Note: the PDK is modified. The flow below ran on IHP SG13G2 with a modified .lib file, in which the cells' delays, pin capacitances and power were randomly rescaled. The results are therefore not those of the original IHP SG13G2. The other PDK files (.lef, .gds, wire RC) are unchanged.

--- src/rtl/mux2_rr_arbiter_pkg.sv ---
// Shared definitions for the two-requester round-robin arbiter in front of
// the 5-bit mux2 datapath.
package mux2_rr_arbiter_pkg;

  localparam int WIDTH_DEF     = 5;
  localparam int BURST_MAX_DEF = 4;

  // Burst counter width; holds any legal BURST_MAX (1..15).
  localparam int CNT_W = 4;

  // Mux select encodings.
  localparam logic SEL_A = 1'b0;
  localparam logic SEL_B = 1'b1;

  // Output slot occupancy.
  typedef enum logic {
    EMPTY = 1'b0,
    FULL  = 1'b1
  } slot_state_t;

endpackage

--- src/rtl/mux2_rr_arbiter_if.sv ---
// Request/grant and output handshake bundle for mux2_rr_arbiter.
// The requesters and the downstream consumer sit on the master side.
interface mux2_rr_arbiter_if
  import mux2_rr_arbiter_pkg::*;
#(
  parameter int WIDTH = WIDTH_DEF
);

  logic             req_a;
  logic [WIDTH-1:0] data_a;
  logic             gnt_a;
  logic             req_b;
  logic [WIDTH-1:0] data_b;
  logic             gnt_b;
  logic             sel;
  logic             out_valid;
  logic [WIDTH-1:0] out_data;
  logic             out_ready;

  modport master (
    output req_a, data_a, req_b, data_b, out_ready,
    input  gnt_a, gnt_b, sel, out_valid, out_data
  );

  modport slave (
    input  req_a, data_a, req_b, data_b, out_ready,
    output gnt_a, gnt_b, sel, out_valid, out_data
  );

endinterface

--- src/rtl/mux2.sv ---
// Plain WIDTH-bit 2:1 select: sel = 0 passes d0, sel = 1 passes d1.
module mux2 #(
  parameter int WIDTH = 5
) (
  input  logic [WIDTH-1:0] d0,
  input  logic [WIDTH-1:0] d1,
  input  logic             sel,
  output logic [WIDTH-1:0] y
);

  assign y = sel ? d1 : d0;

endmodule

--- src/rtl/mux2_rr_arbiter_rr_pick2.sv ---
// Combinational round-robin pick between two requesters with a bounded
// burst: the last winner keeps the grant until it has won BURST_MAX in a row.
module rr_pick2
  import mux2_rr_arbiter_pkg::*;
#(
  parameter int BURST_MAX = BURST_MAX_DEF
) (
  input  logic             req_a,
  input  logic             req_b,
  input  logic             last_sel,
  input  logic [CNT_W-1:0] burst_cnt,
  output logic             pick,
  output logic             any_req
);

  // Decide which requester wins this cycle.
  always_comb begin
    // NOTE: every output gets a default first so no path leaves it unassigned
    // and no latch is inferred.
    pick    = last_sel;
    any_req = req_a | req_b;
    if (req_a && !req_b) begin
      pick = SEL_A;
    end else if (!req_a && req_b) begin
      pick = SEL_B;
    end else if (req_a && req_b) begin
      pick = (burst_cnt < CNT_W'(BURST_MAX)) ? last_sel : ~last_sel;
    end
  end

endmodule

--- src/rtl/mux2_rr_arbiter.sv ---
// Round-robin arbiter sharing one 2:1 select between requesters A and B,
// registering the winning word into a single valid/ready output slot.
module mux2_rr_arbiter
  import mux2_rr_arbiter_pkg::*;
#(
  parameter int WIDTH     = WIDTH_DEF,
  parameter int BURST_MAX = BURST_MAX_DEF
) (
  input  logic              clk,
  input  logic              rst_n,
  mux2_rr_arbiter_if.slave  bus
);

  slot_state_t      state;
  logic             last_sel;
  logic [CNT_W-1:0] burst_cnt;
  logic [WIDTH-1:0] out_data_q;
  logic             pick;
  logic             any_req;
  logic             slot_free;
  logic             accept;
  logic [WIDTH-1:0] mux_y;

  rr_pick2 #(
    .BURST_MAX (BURST_MAX)
  ) u_pick (
    .req_a     (bus.req_a),
    .req_b     (bus.req_b),
    .last_sel  (last_sel),
    .burst_cnt (burst_cnt),
    .pick      (pick),
    .any_req   (any_req)
  );

  mux2 #(
    .WIDTH (WIDTH)
  ) u_mux (
    .d0  (bus.data_a),
    .d1  (bus.data_b),
    .sel (bus.sel),
    .y   (mux_y)
  );

  // The slot can take a word when empty or when it is being drained now;
  // grants are suppressed while reset is held.
  assign slot_free     = (state == EMPTY) | bus.out_ready;
  assign accept        = rst_n & slot_free & any_req;
  assign bus.gnt_a     = accept & (pick == SEL_A);
  assign bus.gnt_b     = accept & (pick == SEL_B);
  assign bus.sel       = any_req ? pick : last_sel;
  assign bus.out_valid = (state == FULL);
  assign bus.out_data  = out_data_q;

  // Slot FSM plus round-robin history: load on accept, drain on ready.
  always_ff @(posedge clk or negedge rst_n) begin
    if (!rst_n) begin
      state      <= EMPTY;
      out_data_q <= '0;
      last_sel   <= SEL_A;
      burst_cnt  <= '0;
    end else if (accept) begin
      // NOTE: sequential state uses non-blocking assignments so every
      // register samples pre-edge values regardless of statement order.
      state      <= FULL;
      out_data_q <= mux_y;
      if (pick == last_sel) begin
        if (burst_cnt < CNT_W'(BURST_MAX)) begin
          burst_cnt <= burst_cnt + CNT_W'(1);
        end
      end else begin
        burst_cnt <= CNT_W'(1);
        last_sel  <= pick;
      end
    end else if (state == FULL && bus.out_ready) begin
      state <= EMPTY;
    end
  end

endmodule

--- src/flat_wrapper.sv ---
// flat-port wrapper written by rule: the top's interface ports become plain ports
module mux2_rr_arbiter_flat import mux2_rr_arbiter_pkg::*;
#(
  parameter int WIDTH     = WIDTH_DEF,
  parameter int BURST_MAX = BURST_MAX_DEF
)
  (clk, rst_n, bus_req_a, bus_data_a, bus_req_b, bus_data_b, bus_out_ready, bus_gnt_a, bus_gnt_b, bus_sel, bus_out_valid, bus_out_data);
  mux2_rr_arbiter_if #(.WIDTH(WIDTH)) bus_i ();
  input  logic clk;
  input  logic rst_n;
  input wire logic [$bits(bus_i.req_a)-1:0] bus_req_a;
  input wire logic [$bits(bus_i.data_a)-1:0] bus_data_a;
  input wire logic [$bits(bus_i.req_b)-1:0] bus_req_b;
  input wire logic [$bits(bus_i.data_b)-1:0] bus_data_b;
  input wire logic [$bits(bus_i.out_ready)-1:0] bus_out_ready;
  output wire logic [$bits(bus_i.gnt_a)-1:0] bus_gnt_a;
  output wire logic [$bits(bus_i.gnt_b)-1:0] bus_gnt_b;
  output wire logic [$bits(bus_i.sel)-1:0] bus_sel;
  output wire logic [$bits(bus_i.out_valid)-1:0] bus_out_valid;
  output wire logic [$bits(bus_i.out_data)-1:0] bus_out_data;
  assign bus_i.req_a = bus_req_a;
  assign bus_i.data_a = bus_data_a;
  assign bus_i.req_b = bus_req_b;
  assign bus_i.data_b = bus_data_b;
  assign bus_i.out_ready = bus_out_ready;
  assign bus_gnt_a = bus_i.gnt_a;
  assign bus_gnt_b = bus_i.gnt_b;
  assign bus_sel = bus_i.sel;
  assign bus_out_valid = bus_i.out_valid;
  assign bus_out_data = bus_i.out_data;
  mux2_rr_arbiter #(.WIDTH(WIDTH), .BURST_MAX(BURST_MAX)) u_core (.clk(clk), .rst_n(rst_n), .bus(bus_i));
endmodule
--- config.mk ---
export PLATFORM = ihp-sg13g2
export DESIGN_NAME = mux2_rr_arbiter_flat
export DESIGN_NICKNAME = d
export VERILOG_FILES = /design/src/rtl/mux2_rr_arbiter_pkg.sv /design/src/rtl/mux2_rr_arbiter_if.sv /design/src/rtl/mux2.sv /design/src/rtl/mux2_rr_arbiter_rr_pick2.sv /design/src/rtl/mux2_rr_arbiter.sv /design/src/flat_wrapper.sv
export SDC_FILE = /design/constraint.sdc
export NUM_CORES = 1
export LEC_CHECK = 0
export BUFFER_PORTS_ARGS = -buffer_cell sg13g2_buf_2
export CORE_MARGIN = 25
export CORE_UTILIZATION = 25
export CTS_CLUSTER_SIZE = 6
export DETAILED_ROUTE_END_ITERATION = 8
export HOLD_SLACK_MARGIN = 0.1
export LIB_FILES = /design/modified/sg13g2_stdcell_typ_1p20V_25C.lib
export PLACE_DENSITY = 0.58
export SYNTH_ARGS = -nofsm -noshare
export SYNTH_HDL_FRONTEND = slang
export SYNTH_SLANG_ARGS = --single-unit
export TNS_END_PERCENT = 20
--- constraint.sdc ---
create_clock -name clk -period 1.3 [get_ports clk]
set_input_delay 0.13 -clock clk [delete_from_list [all_inputs] [get_ports clk]]
set_output_delay 0.13 -clock clk [all_outputs]
set_load 0.05 [all_outputs]
--- ihp-sg13g2_excerpts/config.mk ---
# Some lines of ihp-sg13g2/config.mk
# A value set with ?= is a default, which the design's own settings replace.
export DONT_USE_CELLS += \
sg13g2_lgcp_1 \
sg13g2_sighold \
sg13g2_slgcp_1 \
sg13g2_dfrbp_2
export CORE_MARGIN ?= 17.5
export PLACE_DENSITY ?= 0.65
export MIN_ROUTING_LAYER    ?= Metal2
export MAX_ROUTING_LAYER    ?= Metal5
--- ihp-sg13g2_excerpts/tech.lef ---
# Some lines of ihp-sg13g2/lef/sg13g2_tech.lef
LAYER Metal1
  TYPE ROUTING ;
  DIRECTION HORIZONTAL ;
  PITCH 0.42 ;
  WIDTH 0.16 ;
END Metal1
LAYER Metal2
  TYPE ROUTING ;
  DIRECTION VERTICAL ;
  PITCH 0.48 ;
  WIDTH 0.20 ;
END Metal2
LAYER Metal3
  TYPE ROUTING ;
  DIRECTION HORIZONTAL ;
  PITCH 0.42 ;
  WIDTH 0.20 ;
END Metal3
LAYER Metal4
  TYPE ROUTING ;
  DIRECTION VERTICAL ;
  PITCH 0.48 ;
  WIDTH 0.20 ;
END Metal4
LAYER Metal5
  TYPE ROUTING ;
  DIRECTION HORIZONTAL ;
  PITCH 0.42 ;
  WIDTH 0.20 ;
END Metal5
# Some lines of ihp-sg13g2/lef/sg13g2_stdcell.lef
SITE CoreSite
  CLASS CORE ;
  SIZE 0.48 BY 3.78 ;
END CoreSite
--- ihp-sg13g2_excerpts/setRC.tcl ---
# Some lines of ihp-sg13g2/setRC.tcl
# kohm/um and pF/um, for estimates until the routed wires are extracted.
set_layer_rc -layer Metal2 -resistance 2.53519E-03 -capacitance 1.69121E-04
set_layer_rc -layer Metal3 -resistance 1.54329E-03 -capacitance 1.82832E-04
set_layer_rc -layer Metal4 -resistance 6.31424E-04 -capacitance 1.66454E-04
set_layer_rc -layer Metal5 -resistance 6.84051E-04 -capacitance 8.57431E-05
set_wire_rc -signal -resistance 2.07259E-03 -capacitance 1.73072E-04
set_wire_rc -clock -resistance 2.48603E-03 -capacitance 1.44812E-04
--- ihp-sg13g2_excerpts/modified/cells.lib ---
/* modified .lib: these are not the original PDK's values */
/* Excerpt of the modified library that the flow read. Cells: for some kinds of gate, the type with
   the most total area after synthesis (run 1). It also covers part of the worst setup path after
   synthesis (run 1). Delay tables are given for some arcs of that path, cut to the rows and columns
   near its slews and loads. Where several tables fit an arc's edges, the slowest sets its delay;
   tables that set no delay on this path are left out. The other tables are samples, cut to their
   first index points. Other cells, attributes and tables are omitted. */
/* /design/modified/sg13g2_stdcell_typ_1p20V_25C.lib (modified) */
library (sg13g2_stdcell_typ_1p20V_25C) {
  delay_model : table_lookup;
  capacitive_load_unit (1,pf);
  leakage_power_unit : "1pW";
  time_unit : "1ns";
  voltage_unit : "1V";
  nom_voltage : 1.2;
  power_lut_template (POWER_7x7ds1) {
    variable_1 : input_transition_time;
    variable_2 : total_output_net_capacitance;
  }
  lu_table_template (TIMING_DELAY_7x7ds1) {
    variable_1 : input_net_transition;
    variable_2 : total_output_net_capacitance;
  }
  power_lut_template (passive_POWER_7x1ds1) {
    variable_1 : input_transition_time;
  }
  cell (sg13g2_a22oi_1) {
    area : 10.8486;
    cell_leakage_power : 230.516;
    pin (Y) {
      direction : "output";
      function : "!((A1*A2)+(B1*B2))";
      timing () {
        related_pin : "A2";
        timing_sense : negative_unate;
        timing_type : combinational;
        when : "(A1 * B1)";
        cell_fall (TIMING_DELAY_7x7ds1) {
          index_1 ("0.0966, 0.174");
          index_2 ("0.001, 0.0234");
          values ( \
            "0.0934996, 0.215014", \
            "0.11794, 0.253879" \
          );
        }
      }
      internal_power () {
        related_pin : "B2";
        rise_power (POWER_7x7ds1) {
          index_1 ("0.0186, 0.0966, 0.174");
          index_2 ("0.001, 0.0234, 0.039");
          values ( \
            "0.00411278, 0.00450114, 0.00448239", \
            "0.0036919, 0.00414176, 0.00423778", \
            "0.00377519, 0.00411091, 0.00409734" \
          );
        }
      }
    }
    pin (A1) {
      direction : "input";
      capacitance : 0.00322775;
    }
    pin (A2) {
      direction : "input";
      capacitance : 0.00321952;
    }
    pin (B1) {
      direction : "input";
      capacitance : 0.00315938;
    }
    pin (B2) {
      direction : "input";
      capacitance : 0.00313601;
    }
  }
  cell (sg13g2_and2_1) {
    area : 9.072;
    cell_leakage_power : 161.004;
    pin (X) {
      direction : "output";
      function : "(A*B)";
      timing () {
        related_pin : "A";
        timing_sense : positive_unate;
        timing_type : combinational;
        cell_rise (TIMING_DELAY_7x7ds1) {
          index_1 ("0.0186, 0.0966");
          index_2 ("0.001, 0.0234, 0.039");
          values ( \
            "0.0649715, 0.13238, 0.175209", \
            "0.0965175, 0.16488, 0.207635" \
          );
        }
      }
    }
    pin (A) {
      direction : "input";
      capacitance : 0.00310192;
    }
    pin (B) {
      direction : "input";
      capacitance : 0.00309407;
    }
  }
  cell (sg13g2_buf_4) {
    area : 14.5152;
    cell_leakage_power : 310.366;
    pin (X) {
      direction : "output";
      function : "A";
      timing () {
        related_pin : "A";
        timing_sense : positive_unate;
        timing_type : combinational;
        cell_fall (TIMING_DELAY_7x7ds1) {
          index_1 ("0.0966, 0.174");
          index_2 ("0.001, 0.0936, 0.156");
          values ( \
            "0.10284, 0.170007, 0.206644", \
            "0.128261, 0.197576, 0.23418" \
          );
        }
      }
    }
    pin (A) {
      direction : "input";
      capacitance : 0.00455364;
    }
  }
  cell (sg13g2_dfrbpq_1) {
    area : 48.9888;
    cell_leakage_power : 944.455;
    pin (Q) {
      direction : "output";
      function : "IQ";
      timing () {
        related_pin : "CLK";
        timing_sense : non_unate;
        timing_type : rising_edge;
        cell_fall (TIMING_DELAY_7x7ds1) {
          index_1 ("0.0186, 0.0966");
          index_2 ("0.001, 0.0234");
          values ( \
            "0.186685, 0.253033", \
            "0.232192, 0.298692" \
          );
        }
      }
    }
    pin (CLK) {
      direction : "input";
      capacitance : 0.00360058;
      internal_power () {
        rise_power (passive_POWER_7x1ds1) {
          index_1 ("0.0186, 0.0966");
          values ( \
            "0.0153551, 0.0148181" \
          );
        }
      }
    }
    pin (D) {
      direction : "input";
      capacitance : 0.00184551;
    }
    pin (RESET_B) {
      direction : "input";
      capacitance : 0.00661266;
    }
    ff (IQ,IQN) {
      clear : "RESET_B'";
      clocked_on : "CLK";
      next_state : "D";
    }
  }
  cell (sg13g2_inv_1) {
    area : 5.4432;
    cell_leakage_power : 64.8933;
    pin (Y) {
      direction : "output";
      function : "!(A)";
      timing () {
        related_pin : "A";
        timing_sense : negative_unate;
        timing_type : combinational;
        cell_rise (TIMING_DELAY_7x7ds1) {
          index_1 ("0.0186, 0.0966");
          index_2 ("0.001, 0.0234");
          values ( \
            "0.0205647, 0.0848969", \
            "0.0398334, 0.127379" \
          );
        }
      }
    }
    pin (A) {
      direction : "input";
      capacitance : 0.00355564;
    }
  }
  cell (sg13g2_nand2b_1) {
    area : 9.072;
    cell_leakage_power : 221.223;
    pin (Y) {
      direction : "output";
      function : "!(!A_N*B)";
      timing () {
        related_pin : "A_N";
        timing_sense : positive_unate;
        timing_type : combinational;
        cell_rise (TIMING_DELAY_7x7ds1) {
          index_1 ("0.0186, 0.0966");
          index_2 ("0.001, 0.0234, 0.039");
          values ( \
            "0.0635497, 0.143427, 0.196522", \
            "0.104238, 0.184812, 0.238135" \
          );
        }
      }
      internal_power () {
        related_pin : "B";
        rise_power (POWER_7x7ds1) {
          index_1 ("0.0186, 0.0966, 0.174");
          index_2 ("0.001, 0.0234, 0.039");
          values ( \
            "0.00291302, 0.00313134, 0.00309399", \
            "0.00270675, 0.00294327, 0.00297772", \
            "0.00289266, 0.00285724, 0.00290942" \
          );
        }
      }
    }
    pin (A_N) {
      direction : "input";
      capacitance : 0.00219734;
    }
    pin (B) {
      direction : "input";
      capacitance : 0.00296486;
    }
  }
  cell (sg13g2_nor2_1) {
    area : 7.2576;
    pin (Y) {
      direction : "output";
      function : "!(A+B)";
      timing () {
        related_pin : "A";
        timing_sense : negative_unate;
        timing_type : combinational;
        cell_rise (TIMING_DELAY_7x7ds1) {
          index_1 ("0.0186, 0.0966, 0.174");
          index_2 ("0.0234, 0.039, 0.0648");
          values ( \
            "0.171188, 0.260069, 0.40677", \
            "0.202, 0.29118, 0.438475", \
            "0.228884, 0.319202, 0.466593" \
          );
        }
      }
    }
    pin (A) {
      direction : "input";
      capacitance : 0.00434817;
    }
    pin (B) {
      direction : "input";
      capacitance : 0.00417426;
    }
  }
  cell (sg13g2_nor2_2) {
    area : 10.8864;
    pin (Y) {
      direction : "output";
      function : "!(A+B)";
      timing () {
        related_pin : "A";
        timing_sense : negative_unate;
        timing_type : combinational;
        cell_rise (TIMING_DELAY_7x7ds1) {
          index_1 ("0.0186, 0.0966");
          index_2 ("0.0234, 0.039");
          values ( \
            "0.105141, 0.150044", \
            "0.135529, 0.18122" \
          );
        }
      }
    }
    pin (A) {
      direction : "input";
      capacitance : 0.00829875;
    }
    pin (B) {
      direction : "input";
      capacitance : 0.00801418;
    }
  }
  cell (sg13g2_nor2b_1) {
    area : 9.072;
    cell_leakage_power : 139.376;
    pin (Y) {
      direction : "output";
      function : "!(A+!B_N)";
    }
    pin (A) {
      direction : "input";
      capacitance : 0.00418058;
    }
    pin (B_N) {
      direction : "input";
      capacitance : 0.00324028;
    }
  }
  cell (sg13g2_o21ai_1) {
    area : 9.072;
    cell_leakage_power : 130.439;
    pin (Y) {
      direction : "output";
      function : "!((A1+A2)*B1)";
      timing () {
        related_pin : "A1";
        timing_sense : negative_unate;
        timing_type : combinational;
        cell_rise (TIMING_DELAY_7x7ds1) {
          index_1 ("0.0186, 0.0966, 0.174");
          index_2 ("0.001, 0.0234, 0.039");
          values ( \
            "0.0942465, 0.315314, 0.466687", \
            "0.134441, 0.361005, 0.512778", \
            "0.160576, 0.400109, 0.552437" \
          );
        }
      }
    }
    pin (A1) {
      direction : "input";
      capacitance : 0.0032704;
    }
    pin (A2) {
      direction : "input";
      capacitance : 0.00324038;
    }
    pin (B1) {
      direction : "input";
      capacitance : 0.00311334;
    }
  }
  cell (sg13g2_xnor2_1) {
    area : 14.5152;
    cell_leakage_power : 202.558;
    pin (Y) {
      direction : "output";
      function : "!(A^B)";
      timing () {
        related_pin : "B";
        timing_sense : positive_unate;
        timing_type : combinational;
        when : "A";
        cell_rise (TIMING_DELAY_7x7ds1) {
          index_1 ("0.0966, 0.174");
          index_2 ("0.001, 0.0234, 0.039");
          values ( \
            "0.155513, 0.261426, 0.328395", \
            "0.188602, 0.295901, 0.363191" \
          );
        }
      }
    }
    pin (A) {
      direction : "input";
      capacitance : 0.0053407;
    }
    pin (B) {
      direction : "input";
      capacitance : 0.00483389;
    }
  }
}
Results with the modified .lib:
== The excerpt's cells in the synthesized netlist (run 1) ==
{| class="wikitable"
|+ Cells by type
! cell type !! number !! area (um2)
|-
| dfrbpq_1 || 11 || 538.9
|-
| a22oi_1 || 8 || 86.8
|-
| nand2b_1 || 8 || 72.6
|-
| inv_1 || 10 || 54.4
|-
| o21ai_1 || 4 || 36.3
|-
| and2_1 || 2 || 18.1
|-
| nor2b_1 || 2 || 18.1
|-
| buf_4 || 1 || 14.5
|-
| nor2_1 || 2 || 14.5
|-
| xnor2_1 || 1 || 14.5
|-
| nor2_2 || 1 || 10.9
|-
| other types (7) || 18 || 168.7
|-
| total || 68 || 1048.4
|}

== Cell delays on the worst setup path before layout (run 1) ==
No wires, ideal clock.

* Path type: register to output
* Launch clock arrival: 0.0000 ns

{| class="wikitable"
|+ Arc by arc
! cell type !! arc !! edges !! input transition (ns) !! fanout !! load (pF) !! cell delay (ns)
|-
| dfrbpq_1 || CLK -> Q || rise -> fall || 0.0000 || 2 || 0.0119 || 0.2080
|-
| nor2_2 || A -> Y || fall -> rise || 0.0552 || 7 || 0.0235 || 0.1197
|-
| xnor2_1 || B -> Y || rise -> rise || 0.1154 || 1 || 0.0033 || 0.1743
|-
| a22oi_1 || A2 -> Y || rise -> fall || 0.1131 || 4 || 0.0109 || 0.1536
|-
| buf_4 || A -> X || fall -> fall || 0.1136 || 10 || 0.0774 || 0.1642
|-
| nor2_1 || A -> Y || fall -> rise || 0.0757 || 1 || 0.0500 || 0.3456
|}

* Data arrival time: 1.1654 ns
* Required time: 1.1700 ns
* Slack: 0.0046 ns

Results with the modified .lib:
==> impl_metrics.ini, run 1 <==
[run_status]
status = complete, no violations

[die]
num_tap_cells = 0
coreArea_sq_mm = 0.00389
fp.dieW_um = 115
start_util = 0.270
die_area_sq_mm = 0.0132
io_pins = 24
dieHeight_um = 115
core.rowCount = 16

[pwr]
seqPwrFrac = 0.534
combPwrFrac = 0.368
clkPwrFrac = 0.098
power.switching_uw = 438
ir_worst_vdd_v = 0.00400
p_per_area_mw_per_mm2 = 1140
internal-power_mw = 1.18
leakage_nw = 185
swShare = 0.271

[detailed_routing]
remaining_drc_errors = 0
initialDrtViolationCount = 32
ant_nets = 0
route.vias.total = 589
avgViaCountPerCell = 5.61
routed_wirelength_um = 2500
drt_pass1_iterations = 4
routedWlPerCell_um = 23.8

[timing]
skew_ps = 10.6
fin_hold_ws_ps = 140
max_freq_ghz = 0.775
max-slew-margin-rel = 0.900
grt_setup_unrepaired = true
report.final.slew_viol_count = 0
finalCriticalPeriod_ps = 1290
fin_ws_ps = 9.68
hold_viol = 0
drv_fanout = 0
worstMarginPinSlew_ps = 252
finalSetupViolCount = 0
post-route-period-util = 0.993

[yosys]
ys_types = 18
synthTopCellsByCount = 11 x dfrbpq_1, 10 x inv_1, 8 x a22oi_1, 8 x nand2b_1, 6 x a21oi_1
ys_seq_area_frac = 0.514
yosys.area.top_type_share = 0.514
syn-cell-area_sq_mm = 0.00105
yosys_warnings = 1
syn_area_per_cell_sq_um = 15.4
synthCells = 68
synth_top_area_cell = dfrbpq_1
yosys-top-cells-area = dfrbpq_1 51%, a22oi_1 8.3%, nand2b_1 6.9%, inv_1 5.2%, a21oi_1 5.2%
synthFlopType = dfrbpq_1
syn_nets = 83
ys_ff_latch = 11
synth.most_common_cell = dfrbpq_1

[layout]
multi_input_area_sq_um = 445
fillers = 281
num-nets-final = 121
fin_area_sq_mm = 0.00142
antenna_cells = 0
area_delta_synth_final_pct = 35.3
utilization = 0.365
seqCellArea_sq_um = 544
layout-drive-gt1-share = 0.333

[worst_setup_path]
critical-path-top-delay-family = flip-flops
cp_max_fo = 5
slowest_stage = dfrbpq_2
cp.arrival_ps = 1160
cp-start-kind = flip-flop
cp_data_required_time_ps = 1170
worst-path-buf-inv = 3
path_cells = inv_2, xnor2_1, a22oi_1, buf_2, and2_2, buf_8
critPathMaxStageDelay_ps = 280
critPathCaptureType = output port
crit_type = flip-flop to output port

[placed_design]
post-dp-hpwl_um = 2070
dpl-instance-area_sq_mm = 0.00130
numPortBuffers = 23
place_ws_ps = 91.5
globalplace.congestion = 0.529

[cts]
cts.reportedPaths.clkPinSlew_ps = 90
cts_made_buffers = 3
holdBufCountCts = 0
worstSkewPairLatency_ps = 190
htree_levels = 1
cts_tree = done
ctsLongestPathBuffers = 2
clock-root-buffer = buf_2
cts_sinks = 11

[global_routing]
grt_max_degree = 8
overflow = 0
antenna_found_initial = 0
grt_pass1_wl_um = 3880
grtUsageTotal = 0.0272
first_global_vias = 603

[run]
max-cap-violations = 0

[min_path]
hold_class = primary input to flip-flop
-- cells in the final DEF (no fill, tap or decap), types with 2 or more instances in the layout --
| cell type | synthesis | routed |
|---|---|---|
| buf_1 | 1 | 11 |
| dfrbpq_2 | 0 | 3 |
| nor2_2 | 1 | 2 |
| a21oi_1 | 6 | 6 |
| nand3_1 | 3 | 3 |
| nand2_1 | 3 | 3 |
| inv_1 | 10 | 10 |
| o21ai_1 | 4 | 4 |
| a21o_1 | 2 | 2 |
| buf_8 | 0 | 3 |
| nand4_1 | 2 | 2 |
| buf_2 | 0 | 24 |
| a22oi_1 | 8 | 8 |
| nor2b_1 | 2 | 2 |
| nand2b_1 | 8 | 7 |
| dfrbpq_1 | 11 | 8 |
-- metrics by stage --
| step | cells | TNS (ps) | total power [mW] |
|---|---|---|---|
| floorplan | 68 | 0 | 1.23 |
| global placement | 98 | 0 | 1.38 |
| detailed placement | 98 | 0 | 1.39 |
| CTS | 105 | -5.17 | 1.61 |
| global route | 105 | -208 | 1.69 |
| finish | 105 | 0 | 1.62 |
-- timing repair --
item,CTS,global route
setup endpoints to repair,3,6
endpoints found under the hold margin,0,0
pin swaps,3,3
setup buffers,3,1
gates resized for setup,9,5
-- metal layers --
layer,routed length [um],vias to the layer above,GRT usage
Metal1,-,313,-
Metal2,1160,270,0.0620
Metal3,1320,6,0.0481
Metal4,20,0,0
Metal5,0,-,0
-- worst reg2reg max path: cells and delay by family, from the launching register on --
kind | cells | stage delay (ps)
flops | 1 | 280
xor+xnor | 1 | 140
compound gates | 3 | 340
buf+inv | 3 | 300
-- final cells by class --
cell class              count  share of cell area
inverters                  10              0.0396
clock buffers               3              0.0192
repair buffers             35               0.240
flip-flops and latches     11               0.384
multi-input cells          45               0.313
clock inverters             1             0.00384
-- power groups by stage --
| stage | logic, mW | clock network [mW] | registers (mW) |
|---|---|---|---|
| final | 0.595 | 0.159 | 0.863 |
| after global routing | 0.637 | 0.182 | 0.872 |
| after detailed placement | 0.517 | 0 | 0.869 |
| after CTS | 0.582 | 0.166 | 0.861 |
| after global placement | 0.515 | 0 | 0.866 |
| after floorplan | 0.280 | 0 | 0.949 |
-- state kept, by name (all words and copies together), names as in the netlist --
name                  count
u_core.burst_cnt          4
u_core.bus.out_data       5
u_core.bus.out_valid      1
u_core.last_sel           1
-- final timing paths --
check | depth (start not counted) | slack, ps | from | to
min in group asynchronous | 2 | 380 | rst_n | u_core.burst_cnt[2]
setup reg to reg | 7 | 70 | u_core.last_sel | u_core.bus.out_data[2]
max in group asynchronous | 3 | 630 | rst_n | u_core.bus.out_data[0]
hold / removal | 3 | 140 | bus_data_a[1] | u_core.bus.out_data[1]
hold reg to reg | 2 | 380 | u_core.burst_cnt[2] | u_core.burst_cnt[2]
setup / recovery | 6 | 10 | u_core.last_sel | bus_gnt_b
-- cell families (layout without fill, tap and decap cells) --
| kind of cell | count (synthesis) | in the layout | synth area share |
|---|---|---|---|
| simple gates | 24 | 24 | 0.206 |
| compound gates | 20 | 20 | 0.194 |
| xor+xnor | 1 | 1 | 0.0138 |
| buf+inv | 12 | 49 | 0.0727 |
| flops | 11 | 11 | 0.514 |
Power figures use the tool's default switching activity.
==> inputs of run 2 (changes only) <==
SETUP_SLACK_MARGIN = 0.1   (was not set)
Results with the modified .lib:
==> run 2 against run 1 <==
Setup slack gained 29 ps. Largest cell class unchanged. Sequential share of layout area decreased by 0.39 points. Final cell count grew 2.9%. Design area up 1.0%. Critical endpoint unchanged. Critical path type unchanged.
==> impl_metrics.ini, run 2 (synthesis gave the netlist of run 1 again) <==
[pwr]
combPwrFrac = 0.378
p_per_area_mw_per_mm2 = 1140
clkPwrFrac = 0.097
internal-power_mw = 1.18
power.switching_uw = 447
swShare = 0.274
leakage_nw = 187
seqPwrFrac = 0.526
ir_worst_vdd_v = 0.00772

[die]
coreArea_sq_mm = 0.00389
core.rowCount = 16
die_area_sq_mm = 0.0132
io_pins = 24
dieHeight_um = 115
num_tap_cells = 0
start_util = 0.270
fp.dieW_um = 115

[worst_setup_path]
worst_r2r_endpoint = u_core.burst_cnt[1]
cp.arrival_ps = 1130
cp-start-kind = flip-flop
slowest_stage = dfrbpq_2
endpoint = bus_gnt_b
cp_common_cell = buf_2
reg2regPathDepth = 7
startpoint = u_core.last_sel
cp_max_fo = 4
crit_type = flip-flop to output port
path_cells = buf_2, nand2b_1, a22oi_1, buf_2, and2_1, buf_8
r2r_start = u_core.last_sel
critPathMaxStageDelay_ps = 260
critPathCaptureType = output port
cp_data_required_time_ps = 1170
r2r_slack_ps = 60

[cts]
cts_sinks = 11
cts_tree = done
ctsLongestPathBuffers = 2
cts_made_buffers = 3
clock-root-buffer = buf_2
cts.reportedPaths.clkPinSlew_ps = 80
holdBufCountCts = 0
worstSkewPairLatency_ps = 180
htree_levels = 1

[timing]
drv_fanout = 0
hold_viol = 0
post-route-period-util = 0.970
fin_ws_ps = 38.9
worstMarginPinSlew_ps = 266
max_freq_ghz = 0.793
finalCriticalPeriod_ps = 1260
finalSetupViolCount = 0
max-slew-margin-rel = 0.894
skew_ps = 6.24
grt_setup_unrepaired = true
setup_tns_ps = 0
report.final.slew_viol_count = 0

[layout]
multi_input_area_sq_um = 445
layout-drive-gt1-share = 0.333
num-nets-final = 124
fillers = 268
largest_reg_flops = 5
area_delta_synth_final_pct = 36.7
final_cell_mix = 25 x buf_2, 13 x buf_1, 10 x inv_1
final_common_cell = buf_2
seqCellArea_sq_um = 544
antenna_cells = 0
instances_no_fill = 108

[run]
max-cap-violations = 0

[detailed_routing]
routed_wirelength_um = 2660
ant_nets = 0
initialDrtViolationCount = 54
avgViaCountPerCell = 5.71
routedWlPerCell_um = 24.6
drt_pass1_iterations = 3
route.vias.total = 617
remaining_drc_errors = 0

[run_status]
status = complete, no violations

[placed_design]
place_ws_ps = 74.8
post-dp-hpwl_um = 2040
placed_cells = 97
globalplace.congestion = 0.529
numPortBuffers = 23

[global_routing]
grt_pass1_wl_um = 3870
grt_max_degree = 9
first_global_vias = 622
antenna_found_initial = 0
grtUsageTotal = 0.0272
overflow = 0

[min_path]
hold_class = primary input to flip-flop
## run 2: how the worst min path moves through the flow
stage,start,to,slack (ps),depth (start not counted)
after floorplan,rst_n,u_core.burst_cnt[0],250,0
after global placement,bus_data_a[1],u_core.bus.out_data[1],340,3
after detailed placement,bus_data_a[1],u_core.bus.out_data[1],350,3
after CTS,bus_data_a[1],u_core.bus.out_data[1],140,3
after global routing,bus_data_a[1],u_core.bus.out_data[1],140,3
final,bus_data_a[0],u_core.bus.out_data[0],150,3
## run 2: layer usage
metal | wire, um | share of wire | global-route usage
Metal2 | 1250 | 0.47 | 0.0624
Metal3 | 1370 | 0.51 | 0.0478
Metal4 | 37 | 0.014 | 0
Metal5 | 0 | 0 | 0
## run 2: metrics by stage
stage	utilization	hold slack (ps)	instance area [sq um]	total power, mW
5_1_grt	0.368	143	1430	1.70
2_1_floorplan	-	247	1050	1.23
6_report	0.368	150	1430	1.63
3_3_place_gp	0.333	342	1300	1.38
3_5_place_dp	0.333	355	1300	1.39
4_1_cts	0.364	140	1420	1.61
## run 2: what timing repair did
item	4_1_cts	5_1_grt
setup endpoints to repair	6	12
pin swaps	4	10
cloned	0	0
gates resized for setup	10	3
setup buffers	7	0
## run 2: worst max-delay path, delay by kind of cell, from the launching register on
family          cells  cell delay, ps
buf+inv             3             330
flops               1             260
compound gates      1             140
simple gates        2             220
## run 2: layout make-up
class                   count  share of cell area
flip-flops and latches     11               0.380
clock buffers               3              0.0190
repair buffers             38               0.248
multi-input cells          45               0.310
inverters                  10              0.0392
clock inverters             1             0.00380
## run 2: power groups by stage
stage,Sequential [mW],Combinational (mW),Clock [mW]
after floorplan,0.949,0.283,0
after global placement,0.866,0.517,0
after detailed placement,0.866,0.523,0
after CTS,0.856,0.590,0.164
after global routing,0.862,0.655,0.179
final,0.857,0.616,0.158
==> inputs of run 3 (changes only) <==
PLACE_DENSITY = not set   (was 0.58)
Results with the modified .lib:
==> run 3 against run 2 <==
Register-to-register slack gained 50 ps. Combinational power shrank 3.2%. Core utilization shrank 0.28 points. Design area shrank 0.76%. Largest power group unchanged. Worst hold slack lost 8.9 ps. Sequential cell count is the same. Sequential share of layout area grew 0.29 points.
==> impl_metrics.ini, run 3 (synthesis gave the netlist of run 1 again) <==
[run_status]
status = complete, no violations

[cts]
ctsLongestPathBuffers = 2
holdBufCountCts = 0
clock-root-buffer = buf_2
cts.reportedPaths.clkPinSlew_ps = 80
htree_levels = 1
worstSkewPairLatency_ps = 190
cts_tree = done
cts_sinks = 11
cts_made_buffers = 3

[global_routing]
grt_pass1_wl_um = 3760
first_global_vias = 621
grtUsageTotal = 0.0264
antenna_found_initial = 0
overflow = 0
grt_max_degree = 9

[min_path]
hold_class = primary input to flip-flop
holdPathStages = 3

[pwr]
total_power_mw = 1.62
ir_worst_vdd_v = 0.00828
leakage_nw = 190
p_per_area_mw_per_mm2 = 1140

[die]
io_pins = 24
fp.dieW_um = 115
core.rowCount = 16
start_util = 0.270
dieHeight_um = 115
num_tap_cells = 0
coreArea_sq_mm = 0.00389
die_area_sq_mm = 0.0132

[detailed_routing]
routedWlPerCell_um = 22.7
initialDrtViolationCount = 21
top_layer_used = Metal4
route.vias.total = 578
wl_metal3_um = 1290
wl_metal4_um = 26
drt_pass1_iterations = 3
remaining_drc_errors = 0
routed_wirelength_um = 2430
avgViaCountPerCell = 5.40
ant_nets = 0
wl_metal2_um = 1120

[placed_design]
place_ws_ps = 74.1
numPortBuffers = 23
globalplace.congestion = 0.519
dpl-instance-area_sq_mm = 0.00129
post-dp-hpwl_um = 1930

[timing]
max_freq_ghz = 0.807
finalCriticalPeriod_ps = 1240
finalSetupViolCount = 0
post-route-period-util = 0.953
report.final.slew_viol_count = 0
drv_fanout = 0
grt_setup_unrepaired = true
hold_viol = 0
max-slew-margin-rel = 0.888
worstMarginPinSlew_ps = 281
skew_ps = 2.98
fin_ws_ps = 61.3

[worst_setup_path]
cp_max_fo = 2
crit_type = flip-flop to output port
cp_data_required_time_ps = 1170
cp-start-kind = flip-flop
reg2regPathDepth = 7
critPathCaptureType = output port
cp.arrival_ps = 1110

[layout]
layout-drive-gt1-share = 0.346
antenna_cells = 0
fin_area_sq_mm = 0.00142
final_common_cell = buf_2
largest_reg_flops = 5
num-nets-final = 123
final_cell_mix = 27 x buf_2, 11 x buf_1, 10 x inv_1
area_delta_synth_final_pct = 35.6

[run]
max-cap-violations = 0
## run 3: power breakdown
part	internal [mW]	switching, mW
Combinational	0.284	0.312
Clock	0.0724	0.0899
Sequential	0.815	0.0421
Total	1.17	0.444
## run 3: worst paths after layout
kind	to	slack (ps)	from
worst max register to register	u_core.bus.out_data[3]	110	u_core.burst_cnt[2]
worst max-delay path	bus_gnt_b	60	u_core.burst_cnt[2]
min in group asynchronous	u_core.last_sel	330	rst_n
worst min-delay path	u_core.bus.out_data[0]	140	bus_data_a[0]
worst min register to register	u_core.bus.out_data[0]	380	u_core.bus.out_data[0]
max in group asynchronous	u_core.burst_cnt[1]	600	rst_n
## run 3: stage by stage
stage / utilization / hold WS (ps) / instances / TNS [ps]
after floorplan: - / 247 / 68 / 0
after global placement: 0.332 / 341 / 96 / 0
after detailed placement: 0.332 / 347 / 96 / 0
after CTS: 0.361 / 138 / 106 / 0
after global routing: 0.366 / 136 / 107 / -133
final: 0.366 / 141 / 107 / 0
## run 3: layout make-up
class | instances | area [sq um]
Clock buffer | 3 | 27.2
Clock inverter | 1 | 5.44
Fill cell | 258 | 2470
Inverter | 10 | 56.2
Multi-Input combinational cell | 45 | 445
Sequential cell | 11 | 544
Timing Repair Buffer | 37 | 345
## run 3: timing repair
action                     CTS  global route
pin swaps                    4             5
setup endpoints to repair    8            11
gates resized for setup      9             3
setup buffers                6             1
## run 3: routing by layer
metal   vias to the layer above  global-route usage
Metal1                      318                   -
Metal3                        7              0.0473
Metal2                      253              0.0598
Metal4                        0                   0
Metal5                        -                   0
## run 3: critical path: stages, from the launching register on
cell	delay, ps
dfrbpq_2	260
nor2_2	70
xnor2_1	120
a22oi_1	150
buf_1	110
and2_1	110
buf_8	100
